<file path="config.mk">
export PLATFORM = ihp-sg13g2
export DESIGN_NAME = cnn_acc_adder_tree
export DESIGN_NICKNAME = d
export VERILOG_FILES = /design/src/rtl/cnn_pkg.sv /design/src/rtl/cnn_acc_adder_tree_add_level.sv /design/src/rtl/cnn_acc_adder_tree.sv
export SDC_FILE = /design/constraint.sdc
export NUM_CORES = 1
export LEC_CHECK = 0
export BUFFER_PORTS_ARGS = -buffer_cell sg13g2_buf_2
export CORE_ASPECT_RATIO = 1.4
export CORE_MARGIN = 35
export CORE_UTILIZATION = 35
export DETAILED_ROUTE_END_ITERATION = 6
export GPL_TIMING_DRIVEN = 0
export HOLD_SLACK_MARGIN = 0.12
export SLEW_MARGIN = 20
export SYNTH_ARGS = -nofsm -noshare
export SYNTH_HDL_FRONTEND = slang
export SYNTH_SLANG_ARGS = --single-unit
</file>
<file path="constraint.sdc">
create_clock -name clk -period 4.3 [get_ports clk]
set_clock_uncertainty 0.1 [all_clocks]
set_input_delay 0.86 -clock clk [delete_from_list [all_inputs] [get_ports clk]]
set_output_delay 0.86 -clock clk [all_outputs]
set_load 0.05 [all_outputs]
</file>
<file path="src/rtl/cnn_pkg.sv">
// Shared constants and elaboration helpers for the CNN accumulating adder tree.
package cnn_pkg;

  localparam int N_IN_DEF   = 9;
  localparam int DATA_W_DEF = 8;
  localparam int ACC_W_DEF  = 16;

  function automatic int clog2(input int v);
    int r;
    r = 0;
    while ((1 << r) < v) r++;
    return r;
  endfunction

  function automatic int tree_w(input int data_w, input int lvl);
    return data_w + lvl;
  endfunction

  // Number of terms entering tree level lvl when the tree starts with n operands.
  function automatic int terms_at(input int n, input int lvl);
    int t;
    t = n;
    for (int i = 0; i < lvl; i++) t = (t + 1) / 2;
    return t;
  endfunction

  localparam int LVL_DEF = clog2(N_IN_DEF);

endpackage

</file>
<file path="src/rtl/cnn_acc_adder_tree_add_level.sv">
// One registered adder-tree level: sums adjacent term pairs, passes an odd leftover through.
module cnn_add_level #(
  parameter int N_TERMS = 2,
  parameter int IN_W    = 8
) (
  input  logic                                  clk,
  input  logic                                  rst,
  input  logic                                  en,
  input  logic                                  in_valid,
  input  logic                                  in_first,
  input  logic                                  in_last,
  input  logic [N_TERMS*IN_W-1:0]               in_terms,
  output logic                                  out_valid,
  output logic                                  out_first,
  output logic                                  out_last,
  output logic [((N_TERMS+1)/2)*(IN_W+1)-1:0]   out_terms
);

  localparam int N_OUT = (N_TERMS + 1) / 2;
  localparam int OUT_W = IN_W + 1;

  logic [N_OUT*OUT_W-1:0] nxt_terms;

  for (genvar k = 0; k < N_OUT; k++) begin : g_pair
    if (2*k + 1 < N_TERMS) begin : g_add
      assign nxt_terms[k*OUT_W +: OUT_W] = OUT_W'(in_terms[2*k*IN_W +: IN_W])
                                         + OUT_W'(in_terms[(2*k+1)*IN_W +: IN_W]);
    end else begin : g_pass
      assign nxt_terms[k*OUT_W +: OUT_W] = OUT_W'(in_terms[2*k*IN_W +: IN_W]);
    end
  end

  always_ff @(posedge clk or posedge rst) begin
    if (rst) begin
      out_valid <= 1'b0;
      out_first <= 1'b0;
      out_last  <= 1'b0;
      out_terms <= '0;
    end else if (en) begin
      out_valid <= in_valid;
      out_first <= in_first;
      out_last  <= in_last;
      out_terms <= nxt_terms;
    end
  end

endmodule

</file>
<file path="src/rtl/cnn_acc_adder_tree.sv">
// Pipelined unsigned adder tree with per-packet accumulator and valid/ready on both sides.
// Define CNN_ACC_SAT_EN to saturate the accumulator on overflow instead of wrapping.
module cnn_acc_adder_tree
  import cnn_pkg::*;
#(
  parameter int N_IN   = N_IN_DEF,
  parameter int DATA_W = DATA_W_DEF,
  parameter int ACC_W  = ACC_W_DEF
) (
  input  logic                   clk,
  input  logic                   rst,
  input  logic                   in_valid,
  output logic                   in_ready,
  input  logic [N_IN*DATA_W-1:0] in_data,
  input  logic                   in_first,
  input  logic                   in_last,
  output logic                   out_valid,
  input  logic                   out_ready,
  output logic [ACC_W-1:0]       out_data,
  output logic                   out_ovf
);

  localparam int LVL   = (N_IN == N_IN_DEF) ? LVL_DEF : clog2(N_IN);
  localparam int SUM_W = tree_w(DATA_W, LVL);

  // The whole pipeline moves as one unit; a held output freezes every stage.
  logic adv;
  assign adv      = !out_valid || out_ready;
  assign in_ready = adv;

  logic             t_vld, t_fst, t_lst;
  logic [SUM_W-1:0] t_sum;

  if (LVL == 0) begin : g_direct
    assign t_vld = in_valid;
    assign t_fst = in_first;
    assign t_lst = in_last;
    assign t_sum = in_data;
  end else begin : g_tree
    for (genvar i = 0; i < LVL; i++) begin : g_lvl
      localparam int NT = terms_at(N_IN, i);
      localparam int IW = tree_w(DATA_W, i);
      localparam int NO = (NT + 1) / 2;

      logic [NT*IW-1:0]     src;
      logic                 src_vld, src_fst, src_lst;
      logic [NO*(IW+1)-1:0] terms;
      logic                 vld, fst, lst;

      if (i == 0) begin : g_src
        assign src     = in_data;
        assign src_vld = in_valid;
        assign src_fst = in_first;
        assign src_lst = in_last;
      end else begin : g_src
        assign src     = g_lvl[i-1].terms;
        assign src_vld = g_lvl[i-1].vld;
        assign src_fst = g_lvl[i-1].fst;
        assign src_lst = g_lvl[i-1].lst;
      end

      cnn_add_level #(
        .N_TERMS (NT),
        .IN_W    (IW)
      ) u_level (
        .clk       (clk),
        .rst       (rst),
        .en        (adv),
        .in_valid  (src_vld),
        .in_first  (src_fst),
        .in_last   (src_lst),
        .in_terms  (src),
        .out_valid (vld),
        .out_first (fst),
        .out_last  (lst),
        .out_terms (terms)
      );
    end

    assign t_vld = g_lvl[LVL-1].vld;
    assign t_fst = g_lvl[LVL-1].fst;
    assign t_lst = g_lvl[LVL-1].lst;
    assign t_sum = g_lvl[LVL-1].terms;
  end

  logic [ACC_W-1:0] acc, ext, base, raw, nxt_acc;
  logic             ovf, nxt_ovf, carry;

  assign ext = ACC_W'(t_sum);

  always_comb begin
    base    = t_fst ? '0 : acc;
    {carry, raw} = {1'b0, base} + {1'b0, ext};
    nxt_ovf = (!t_fst && ovf) || carry;
`ifdef CNN_ACC_SAT_EN
    nxt_acc = nxt_ovf ? '1 : raw;
`else
    nxt_acc = raw;
`endif
  end

  always_ff @(posedge clk or posedge rst) begin
    if (rst) begin
      acc       <= '0;
      ovf       <= 1'b0;
      out_valid <= 1'b0;
      out_data  <= '0;
      out_ovf   <= 1'b0;
    end else if (adv) begin
      out_valid <= t_vld && t_lst;
      if (t_vld) begin
        if (t_lst) begin
          out_data <= nxt_acc;
          out_ovf  <= nxt_ovf;
          acc      <= '0;
          ovf      <= 1'b0;
        end else begin
          acc <= nxt_acc;
          ovf <= nxt_ovf;
        end
      end
    end
  end

endmodule
</file>
Word level (Yosys, flattened, before mapping)
Index checks and enable logic that the tools add are counted.
{ "totals": {"regBits": 150, "elab_cells": 41, "inputBits": 78} }
{ "op_classes": {"reduce_logical": 8, "mux": 3, "n_addsub": 9} }
{ "op_table": {"columns": ["op", "count"], "rows": [
  ["adder 8 x 8 -> 9 bit", 4],
  ["two-way mux 16 bit", 2],
  ["adder 9 x 9 -> 10 bit", 2],
  ["adder 16 x 12 -> 17 bit", 1],
  ["adder 11 x 8 -> 12 bit", 1],
  ["adder 10 x 10 -> 11 bit", 1],
  ["AND reduction 3 bit", 1],
  ["logical AND 1 bit", 2],
  ["logical NOT 1 bit", 2],
  ["logical OR 1 bit", 2],
  ["AND reduction 2 bit", 1],
  ["two-way mux 1 bit", 1]
]} }

Longest topological paths before layout
Gate-level depths: netlist of the first run.
{ "logic_depth": {"word_depth": 4, "ltp_mapped": 14, "depth_no_buf": 9} }

Cells and area by module
From an unflattened synthesis of the first run, not the netlist that was laid out.
{ "unflattened": {"hier_cells": 1144, "area_unflattened_um2": 17952.4} }
{ "by_module_without_submodules": {"columns": ["mod", "seq_area_each_um2", "cells_per_inst", "n_inst", "area_each_um2"], "rows": [
  ["cnn_add_level (g_tree.g_lvl[0].u_level)", 2302.5, 329, 1, 5361.4],
  ["cnn_acc_adder_tree", 1714.6, 334, 1, 4540.8],
  ["cnn_add_level (g_tree.g_lvl[1].u_level)", 1567.6, 227, 1, 3704.9],
  ["cnn_add_level (g_tree.g_lvl[2].u_level)", 1175.7, 135, 1, 2472.9],
  ["cnn_add_level (g_tree.g_lvl[3].u_level)", 734.8, 119, 1, 1872.4]
]} }

Least setup slack after synthesis of the first run
OpenSTA, ideal clock, no wires.
{ "synth_path": {"kind": "input-to-output", "start": "input out_ready", "end": "output in_ready", "t_arrival_ns": 1.669, "setup_slack_ns": 1.671, "cell_stages": 6, "required_ns": 3.340, "cell_sequence": "nor2b_1 > buf_2 > inv_1 > buf_1 > buf_1 > buf_1"} }
{ "synth_between": {"elab_chain_len": 1} }
{ "synth_lines": {"columns": ["item", "line_no", "source"], "rows": [
  ["start, declared", "cnn_acc_adder_tree.sv:18", "input logic out_ready,"],
  ["logical OR 1 bit", "cnn_acc_adder_tree.sv:28", "assign adv = !out_valid || out_ready;"],
  ["end, declared", "cnn_acc_adder_tree.sv:13", "output logic in_ready,"]
]} }
Every way passes these cells.

Worst setup path after layout of the first run
Same ends and word-level chain as after synthesis.

==> results of run 1 <==
## worst paths after layout
check	startpoint	endpoint	slack, ns	cells after the start
setup / recovery	out_ready	in_ready	0.79	11
hold / removal	out_data[4]$_DFFE_PP0P_	out_data[4]$_DFFE_PP0P_	0.18	2
setup reg to reg	out_valid$_DFFE_PP0P_	out_data[10]$_DFFE_PP0P_	1.60	14
hold reg to reg	out_data[4]$_DFFE_PP0P_	out_data[4]$_DFFE_PP0P_	0.18	2
max in group asynchronous	rst	g_tree.g_lvl[1].u_level.out_terms[1]$_DFFE_PP0P_	2.23	7
min in group asynchronous	rst	ovf$_DFFE_PP0P_	0.84	3
## registers in the layout, summed over array words and instances (netlist names)
name	count
out_ovf	1
g_tree.g_lvl.u_level.out_terms	103
g_tree.g_lvl.u_level.out_first	4
out_data	16
acc	16
g_tree.g_lvl.u_level.out_valid	4
ovf	1
out_valid	1
g_tree.g_lvl.u_level.out_last	4
## where the power goes
group | switching [mW] | internal, mW | total [mW]
sequential | 0.288 | 2.73 | 3.02
clock | 0.508 | 1.11 | 1.62
combinational | 1.61 | 1.25 | 2.86
## kinds of logic after synthesis
family | after synthesis | synth area share, %
AOI/OAI and AO/OA | 271 | 15.3
xor gates and xnor gates | 143 | 11.7
buffers and inverters | 128 | 5.95
DFF | 150 | 41.4
muxes | 37 | 3.79
and+or+nand+nor | 454 | 21.8
## critical path: stages
cell	delay (ns)
buf_2	0.05
nor2b_1	0.03
buf_2	0.09
buf_1	0.19
inv_1	0.21
buf_1	0.17
buf_1	0.20
buf_1	0.15
buf_1	0.25
buf_1	0.16
buf_2	0.17
## routing by layer
metal	GRT usage (%)	vias up	wire length [µm]
Metal1	-	4629	-
Metal2	14.6	3949	20500
Metal3	8.50	196	16200
Metal4	0.0731	0	1160
Metal5	0	-	0
## through the flow
step | instances | setup WS, ns | TNS [ns] | hold slack, ns
3_5_place_dp | 1353 | 0.707 | 0 | 0.175
6_report | 1412 | 0.787 | 0 | 0.178
3_3_place_gp | 1277 | -0.536 | -72.44 | 0.172
5_1_grt | 1412 | 0.569 | 0 | 0.194
4_1_cts | 1412 | 0.701 | 0 | 0.182
2_1_floorplan | 1183 | 0.576 | 0 | 0.162
## layout make-up
cell class / count / area [µm²]
fillers: 3063 / 28900
multi-input cells: 905 / 9340
flip-flops and latches: 150 / 7350
clock buffers: 49 / 1500
repair buffers: 170 / 1400
plain buffers: 85 / 820
inverters: 43 / 236
clock inverters: 10 / 54.4
## cells in the mapped netlist
master and instances:
or4_1 6, inv_2 1, buf_8 8, nor3_1 28, nand2_1 159, mux2_2 1
a21oi_2 3, nor2b_1 11, dfrbpq_1 150, nand3b_1 8, a21o_2 1, and2_1 25
a21o_1 16, and3_1 10, or2_1 30, nand2b_1 7, and3_2 1, or3_1 8
nand4_1 11, nor4_1 20, buf_4 8, o21ai_1 140, nand3_1 38, inv_1 42
a21oi_1 63, nor3_2 1, nor2_1 90, buf_1 61, mux2_1 36, nor4_2 1
xor2_1 38, xnor2_1 105, a221oi_1 24, buf_2 8, a22oi_1 24
==> metrics.txt, run 1 <==
status finished, violations left; failing checks max-fanout violations; Final ANT Viol Nets 0; CTS tree built; cell taking the most area after synthesis dfrbpq_1; Syn Area/Cell 15.0 µm²; GRT Overall Usage 5.64%; total global routing overflow 0; pwr/cell area 362 nW/µm²; layout cell share with drive strength beyond 1 12.5%; CP Capture Type primary output; # Taps 0; post-cts sizing count 0; Setup Viol. Count Final 0; Die Ht 336 µm; I/O pin count 97; max-fanout violation count 1; Initial Util 35.8%; cell area after layout 20700 µm²; drt drc 0; sequential area share after synthesis 41.4%; first-pass GRT wire length 58100 µm; critical path required time 3.34 ns; initial antenna violation count 0; commonest non-fill, non-tap cell in the layout nand2_1; Final Critical Period 3.51 ns; initial detailed-routing violation count 450; synthesized flop and latch total 150; n_diodes 0; via count 8774; RSZ-0062 raised after global routing no; Layout area overhead 16.7%; Synth top area share 41.4%; Final Hold Fails 0; fmax 0.285 GHz; DP Area 19100 µm²; nets 1482; hold_buf cts 0; Relative slew margins 85.2%; Final HPWL DP 30100 µm; Worst Setup Path Type input pin to primary output; CP arrival 2.55 ns; clock transition at the registers of the reported paths 0.02 ns; clk sinks 150; vias in the first global route 8611; average wire per standard cell 26.8 µm; Row Count 69; Final Cycle Share 81.7%; total die area 87500 µm²; max-cap viol count 0; Post-Synthesis Net Count 1261; Clock Latency Late Sink 0.37 ns; final wirelength 37900 µm; Final GP Congestion 0.522; top post-synthesis cells by area dfrbpq_1 41%, xnor2_1 8.6%, o21ai_1 7.2%, nand2_1 6.5%, mux2_1 3.7%; Slew @ Worst Pin 0.371 ns; CP max FO 8; synthesized cell area 17700 µm²; clk root buf buf_8; Syn Inst Count 1183; CTS H-Tree Depth 5; Synth cell types 35; startpoint types input pin; Leak 1930 nW; Post-CTS Setup Inserts 0; worst ir drop on vdd 7.95 mV; die width 260 µm; Max Slew Vio Count 0; YS warnings 1; hold crit path type register to register; Core Region 49600 µm²; largest net degree at the start of global routing 17; drt pass-1 iters 4; clock tree buffer depth 3; final core occ 41.8%; commonest cells after routing, fill and taps aside 159 x nand2_1, 150 x dfrbpq_1, 140 x o21ai_1, 137 x buf_1, 105 x xnor2_1; TritonCTS Buffers 49; port bufs 94; Power Total 7.49 mW; Via-to-Cell Ratio 6.21
(Power assumes the default switching activity.)
==> inputs of run 2 (changes only) <==
==> constraint.sdc (replaced) <==
create_clock -name clk -period 3.1 [get_ports clk]
set_clock_uncertainty 0.1 [all_clocks]
set_input_delay 0.62 -clock clk [delete_from_list [all_inputs] [get_ports clk]]
set_output_delay 0.62 -clock clk [all_outputs]
set_load 0.05 [all_outputs]
==> run 2 against run 1 <==
Compared with the run above: non-clock buffer count is the same; hold slack improved by 0.0013 ns; first-iteration DRC count is 13% lower; clock power increased by 38%; the flow still finishes with violations (max-fanout violations); critical path type unchanged; wire length down 0.29%; largest power group unchanged; worst setup slack got worse by 0.57 ns; die area is the same; power increased by 39%; sequential cell count is the same; via count is 0.40% lower; highest routed layer unchanged; utilization about the same; critical path depth unchanged.
==> metrics.txt, run 2 (synthesis results as in run 1) <==
status finished, violations left (unchanged); failing checks max-fanout violations (unchanged); commonest non-fill, non-tap cell in the layout nand2_1 (unchanged); I/O pin count 97 (unchanged); largest net degree at the start of global routing 17 (unchanged); GRT Overall Usage 5.64% (about the same); clock transition at the registers of the reported paths 0.03 ns (was 0.02 ns); # Taps 0 (unchanged); nets 1482 (unchanged); average wire per standard cell 26.8 µm (about the same); final worst slack 0.212 ns (was 0.787 ns); first-pass GRT wire length 58400 µm (was 58100 µm); hold_buf cts 0 (unchanged); clock tree buffer depth 3 (unchanged); CTS H-Tree Depth 5 (unchanged); port bufs 94 (unchanged); drt drc 0 (unchanged); Die Ht 336 µm (unchanged); Row Count 69 (unchanged); Metal2 Wirelength 20700 µm (was 20500 µm); via count 8739 (was 8774); CP max FO 8 (unchanged); vias in the first global route 8672 (was 8611); Setup Viol. Count Final 0 (unchanged); Max Slew Vio Count 0 (unchanged); Worst Setup SP out_ready (unchanged); Final Hold Fails 0 (unchanged); Largest register FFs 103 (unchanged); CTS tree built (unchanged); pwr/cell area 502 nW/µm² (was 362 nW/µm²); Final Critical Period 2.89 ns; hold crit path type register to register (unchanged); initial antenna violation count 0 (unchanged); n_diodes 0 (unchanged); Leak 1910 nW (was 1930 nW); Slew @ Worst Pin 0.318 ns (was 0.371 ns); Final HPWL DP 30200 µm (was 30100 µm); Worst Setup Path Type input pin to primary output (unchanged); final wirelength 37800 µm (was 37900 µm); Final ANT Viol Nets 0 (unchanged); clk sinks 150 (unchanged); total global routing overflow 0 (unchanged); startpoint types input pin (unchanged); clk root buf buf_8 (unchanged); Final GP Congestion 0.525 (was 0.522); Power Total 10.4 mW (was 7.49 mW); Post-CTS Setup Inserts 0 (unchanged); initial detailed-routing violation count 393 (was 450); max-fanout violation count 1 (unchanged); CP Capture Type primary output (unchanged); RSZ-0062 raised after global routing no (unchanged); post-cts sizing count 1 (was 0); Metal4 routed WL 1080 µm (was 1160 µm); reg-to-reg startpoint out_valid$_DFFE_PP0P_ (unchanged); dpl ws -0.113 ns (was 0.707 ns); total die area 87500 µm² (unchanged); Layout area overhead 16.7% (about the same); Relative slew margins 87.3% (was 85.2%); Final Cycle Share 93.2%; WHS 0.179 ns (was 0.178 ns); Core Region 49600 µm² (unchanged); fmax 0.346 GHz; CP arrival 2.17 ns (was 2.55 ns); Top reg by flops g_tree.g_lvl.u_level.out_terms (unchanged); layout cell share with drive strength beyond 1 12.7% (was 12.5%); Clock Latency Late Sink 0.37 ns (about the same); critical path required time 2.38 ns (was 3.34 ns); Metal3 WL 16000 µm (was 16200 µm); TritonCTS Buffers 49 (unchanged); Top Registers g_tree.g_lvl.u_level.out_terms: 103 flops, acc: 16 flops, out_data: 16 flops (unchanged); Via-to-Cell Ratio 6.19 (was 6.21); worst ir drop on vdd 7.53 mV (was 7.95 mV); commonest cells after routing, fill and taps aside 159 x nand2_1, 150 x dfrbpq_1, 140 x o21ai_1, 136 x buf_1, 105 x xnor2_1 (was 159 x nand2_1, 150 x dfrbpq_1, 140 x o21ai_1, 137 x buf_1, 105 x xnor2_1); die width 260 µm (unchanged); Initial Util 35.8% (unchanged); max-cap viol count 0 (unchanged); drt pass-1 iters 4 (unchanged); min-delay src out_data[5]$_DFFE_PP0P_ (was out_data[4]$_DFFE_PP0P_)
==> run 2: critical path, stage by stage <==
cell	delay, ns
buf_2	0.05
nor2b_1	0.03
buf_2	0.09
buf_1	0.21
inv_2	0.15
buf_1	0.17
buf_1	0.21
buf_1	0.15
buf_2	0.17
buf_1	0.14
buf_2	0.17
==> run 2: power breakdown <==
| part | internal (mW) | switching (mW) | total, mW |
|---|---|---|---|
| registers | 3.78 | 0.402 | 4.19 |
| logic | 1.73 | 2.24 | 3.98 |
| clock network | 1.54 | 0.692 | 2.23 |
| total | 7.06 | 3.34 | 10.4 |
==> run 2: final cells by class <==
cell class	instances	area [µm²]
Clock inverter	10	54.4
Sequential cell	150	7350
Inverter	43	240
Fill cell	3131	28900
Buffer	85	820
Clock buffer	49	1500
Timing Repair Buffer	170	1410
Multi-Input combinational cell	905	9340
==> run 2: through the flow <==
| step | std cells | setup TNS [ns] | utilization, % | cell area [µm²] |
|---|---|---|---|---|
| after floorplan | 1183 | 0 | - | 17700 |
| after global placement | 1277 | 0 | 37.5 | 18600 |
| after detailed placement | 1353 | -0.894 | 38.6 | 19100 |
| after CTS | 1412 | 0 | 41.8 | 20700 |
| after global routing | 1412 | 0 | 41.8 | 20700 |
| final | 1412 | 0 | 41.8 | 20700 |
==> run 2: routing by layer <==
metal,vias up,share of wire [%],track usage [%]
Metal1,4633,-,-
Metal2,3940,55,14.6
Metal3,166,42,8.48
Metal4,0,2.8,0.127
Metal5,-,0,0
==> run 2: final timing paths <==
check / endpoint / slack [ns] / cells past startpoint
min in group asynchronous: g_tree.g_lvl[2].u_level.out_terms[10]$_DFFE_PP0P_ / 0.70 / 4
min reg2reg: out_data[5]$_DFFE_PP0P_ / 0.18 / 2
max in group asynchronous: g_tree.g_lvl[0].u_level.out_terms[40]$_DFFE_PP0P_ / 1.49 / 7
max reg2reg: out_data[10]$_DFFE_PP0P_ / 0.50 / 14
max: in_ready / 0.21 / 11
min: out_data[5]$_DFFE_PP0P_ / 0.18 / 2
==> inputs of run 3 (changes only) <==
--- a/config.mk
+++ b/config.mk
@@ -6,11 +6,10 @@
 export NUM_CORES = 1
 export LEC_CHECK = 0
 export BUFFER_PORTS_ARGS = -buffer_cell sg13g2_buf_2
-export CORE_ASPECT_RATIO = 1.4
+export CORE_ASPECT_RATIO = 1.75
 export CORE_MARGIN = 35
 export CORE_UTILIZATION = 35
 export DETAILED_ROUTE_END_ITERATION = 6
-export GPL_TIMING_DRIVEN = 0
 export HOLD_SLACK_MARGIN = 0.12
 export SLEW_MARGIN = 20
 export SYNTH_ARGS = -nofsm -noshare
==> run 3 against run 2 <==
Compared with the run above: the run still ends with max-fanout violations unresolved; non-clock buffer count decreased by 67; critical path type is now register to register; final area up 0.14%; sequential cell count unchanged; combinational power fell by 14%; power increased by 4.6%; sequential share of layout area barely moved.
==> metrics.txt, run 3 (synthesis results as in run 1) <==
status finished, violations left (unchanged); failing checks max-fanout violations (unchanged); critical path required time 3.16 ns (was 2.38 ns); Top reg by flops g_tree.g_lvl.u_level.out_terms (unchanged); CP arrival 2.27 ns (was 2.17 ns); Max Slew Vio Count 0 (unchanged); final wirelength 32800 µm (was 37800 µm); hold_buf cts 0 (unchanged); commonest cells after routing, fill and taps aside 159 x nand2_1, 150 x dfrbpq_1, 140 x o21ai_1, 105 x xnor2_1, 96 x buf_2 (was 159 x nand2_1, 150 x dfrbpq_1, 140 x o21ai_1, 136 x buf_1, 105 x xnor2_1); Row Count 78 (was 69); Slew @ Worst Pin 0.395 ns (was 0.318 ns); drt pass-1 iters 5 (was 4); RR Endpoint out_data[12]$_DFFE_PP0P_ (was out_data[10]$_DFFE_PP0P_); drt drc 0 (unchanged); Post-CTS Setup Inserts 0 (unchanged); initial antenna violation count 0 (unchanged); TritonCTS Buffers 49 (unchanged); Finished Layout Cells 1345 (was 1412); pwr/cell area 524 nW/µm² (was 502 nW/µm²); first-pass GRT wire length 51700 µm (was 58400 µm); Metal4 routed WL 863 µm (was 1080 µm); Metal2 Wirelength 19000 µm (was 20700 µm); Final ANT Viol Nets 0 (unchanged); Worst Setup Path Type register to register (was input pin to primary output); cell area after layout 20700 µm² (about the same); clk root buf buf_16 (was buf_8); fmax 0.453 GHz (was 0.346 GHz); CTS tree built (unchanged); Layout area overhead 16.9% (was 16.7%); die width 240 µm (was 260 µm); port bufs 96 (was 94); hold crit path type register to register (unchanged); Largest register FFs 103 (unchanged); layout cell share with drive strength beyond 1 11.5% (was 12.7%); Inst Count DP 1286 (was 1353); Clock Latency Late Sink 0.29 ns (was 0.37 ns); Final Cycle Share 71.2% (was 93.2%); final core occ 41.4% (was 41.8%); worst ir drop on vdd 7.67 mV (was 7.53 mV); initial detailed-routing violation count 411 (was 393); reg-to-reg startpoint g_tree.g_lvl[3].u_level.out_first$_DFFE_PP0P_ (was out_valid$_DFFE_PP0P_); total negative slack 0 ns (unchanged); CTS H-Tree Depth 5 (unchanged); total die area 88300 µm² (was 87500 µm²); Register Area 7350 µm² (unchanged); footprint of the multi-input gates 9340 µm² (unchanged); nets 1415 (was 1482); Final HPWL DP 26100 µm (was 30200 µm); startpoint types register (was input pin); Die Ht 368 µm (was 336 µm); total global routing overflow 0 (unchanged); clock tree buffer depth 3 (unchanged); r2r setup slk 0.89 ns (was 0.50 ns); average wire per standard cell 24.4 µm (was 26.8 µm); via count 8268 (was 8739); Via-to-Cell Ratio 6.15 (was 6.19); Worst Setup SP g_tree.g_lvl[3].u_level.out_first$_DFFE_PP0P_ (was out_ready); worst-path cell chain buf_1 > buf_1 > inv_1 > and2_1 > and3_1 > o21ai_1 > nand3_1 > a21oi_2 > xor2_1 > o21ai_1 (was buf_2 > nor2b_1 > buf_2 > buf_1 > inv_2 > buf_1 > buf_1 > buf_1 > buf_2 > buf_1 > buf_2); dpl ws 0.700 ns (was -0.113 ns); n_diodes 0 (unchanged); clock transition at the registers of the reported paths 0.02 ns (was 0.03 ns); Final Critical Period 2.21 ns (was 2.89 ns); GRT Overall Usage 4.90% (was 5.64%); Setup Viol. Count Final 0 (unchanged); Top Registers g_tree.g_lvl.u_level.out_terms: 103 flops, acc: 16 flops, out_data: 16 flops (unchanged); DP Area 18500 µm² (was 19100 µm²); vias in the first global route 8024 (was 8672); Initial Util 35.4% (was 35.8%); Reg2Reg Depth 10 (was 14); Relative slew margins 84.2% (was 87.3%); # Taps 0 (unchanged); post-cts sizing count 0 (was 1); clk sinks 150 (unchanged); FILL cells 3073 (was 3131); slowest library cell on the worst path nand3_1 (was buf_1); Core Region 50100 µm² (was 49600 µm²); commonest non-fill, non-tap cell in the layout nand2_1 (unchanged); I/O pin count 97 (unchanged); max-fanout violation count 1 (unchanged); max-cap viol count 0 (unchanged); Final Hold Fails 0 (unchanged); CP max FO 8 (unchanged); Final GP Congestion 0.514 (was 0.525); final worst slack 0.894 ns (was 0.212 ns); Largest stage delay, worst path 0.27 ns (was 0.21 ns); RSZ-0062 raised after global routing no (unchanged); CP Capture Type register (was primary output); Metal3 WL 12900 µm (was 16000 µm); Setup crit end out_data[12]$_DFFE_PP0P_ (was in_ready); largest net degree at the start of global routing 17 (unchanged); Leak 1970 nW (was 1910 nW)
-- run 3: worst min path at each step --
| stage | depth (start not counted) | startpoint | slack, ns | to |
|---|---|---|---|---|
| 2_1_floorplan | 2 | g_tree.g_lvl[1].u_level.out_terms[27]$_DFFE_PP0P_ | 0.16 | g_tree.g_lvl[2].u_level.out_terms[18]$_DFFE_PP0P_ |
| 3_3_place_gp | 2 | out_data[6]$_DFFE_PP0P_ | 0.17 | out_data[6]$_DFFE_PP0P_ |
| 3_5_place_dp | 2 | out_data[10]$_DFFE_PP0P_ | 0.17 | out_data[10]$_DFFE_PP0P_ |
| 4_1_cts | 2 | out_data[10]$_DFFE_PP0P_ | 0.18 | out_data[10]$_DFFE_PP0P_ |
| 5_1_grt | 2 | out_data[0]$_DFFE_PP0P_ | 0.19 | out_data[0]$_DFFE_PP0P_ |
| 6_report | 2 | out_data[2]$_DFFE_PP0P_ | 0.18 | out_data[2]$_DFFE_PP0P_ |
-- run 3: stage by stage --
step	hold WS (ns)	total power, mW
final	0.177	10.9
after detailed placement	0.175	7.80
after global routing	0.193	11.5
after floorplan	0.162	7.14
after CTS	0.181	10.9
after global placement	0.174	7.71
-- run 3: area by class of cell --
| cell class | count | area share (%) |
|---|---|---|
| multi-input combinational | 905 | 45.0 |
| sequential | 150 | 35.4 |
| clock buffer | 49 | 10.7 |
| timing repair buffer | 188 | 7.42 |
| inverter | 43 | 1.15 |
| clock inverter | 10 | 0.262 |
-- run 3: critical path: cells and delay by family (launching register included) --
kind            cells  cell delay (ns)
buf+inv             3             0.56
xor+xnor            1             0.16
flops               1             0.26
compound gates      3             0.51
simple gates        3             0.49
-- run 3: power by group --
group          internal, mW  switching (mW)
combinational          1.51            1.92
sequential             3.79           0.560
clock                  2.30           0.801
-- run 3: layer usage --
metal	share of wire (%)	track usage (%)	up-vias
Metal5	0	0	-
Metal2	58	13.3	3635
Metal1	-	-	4481
Metal4	2.6	0.0480	0
Metal3	39	6.88	152
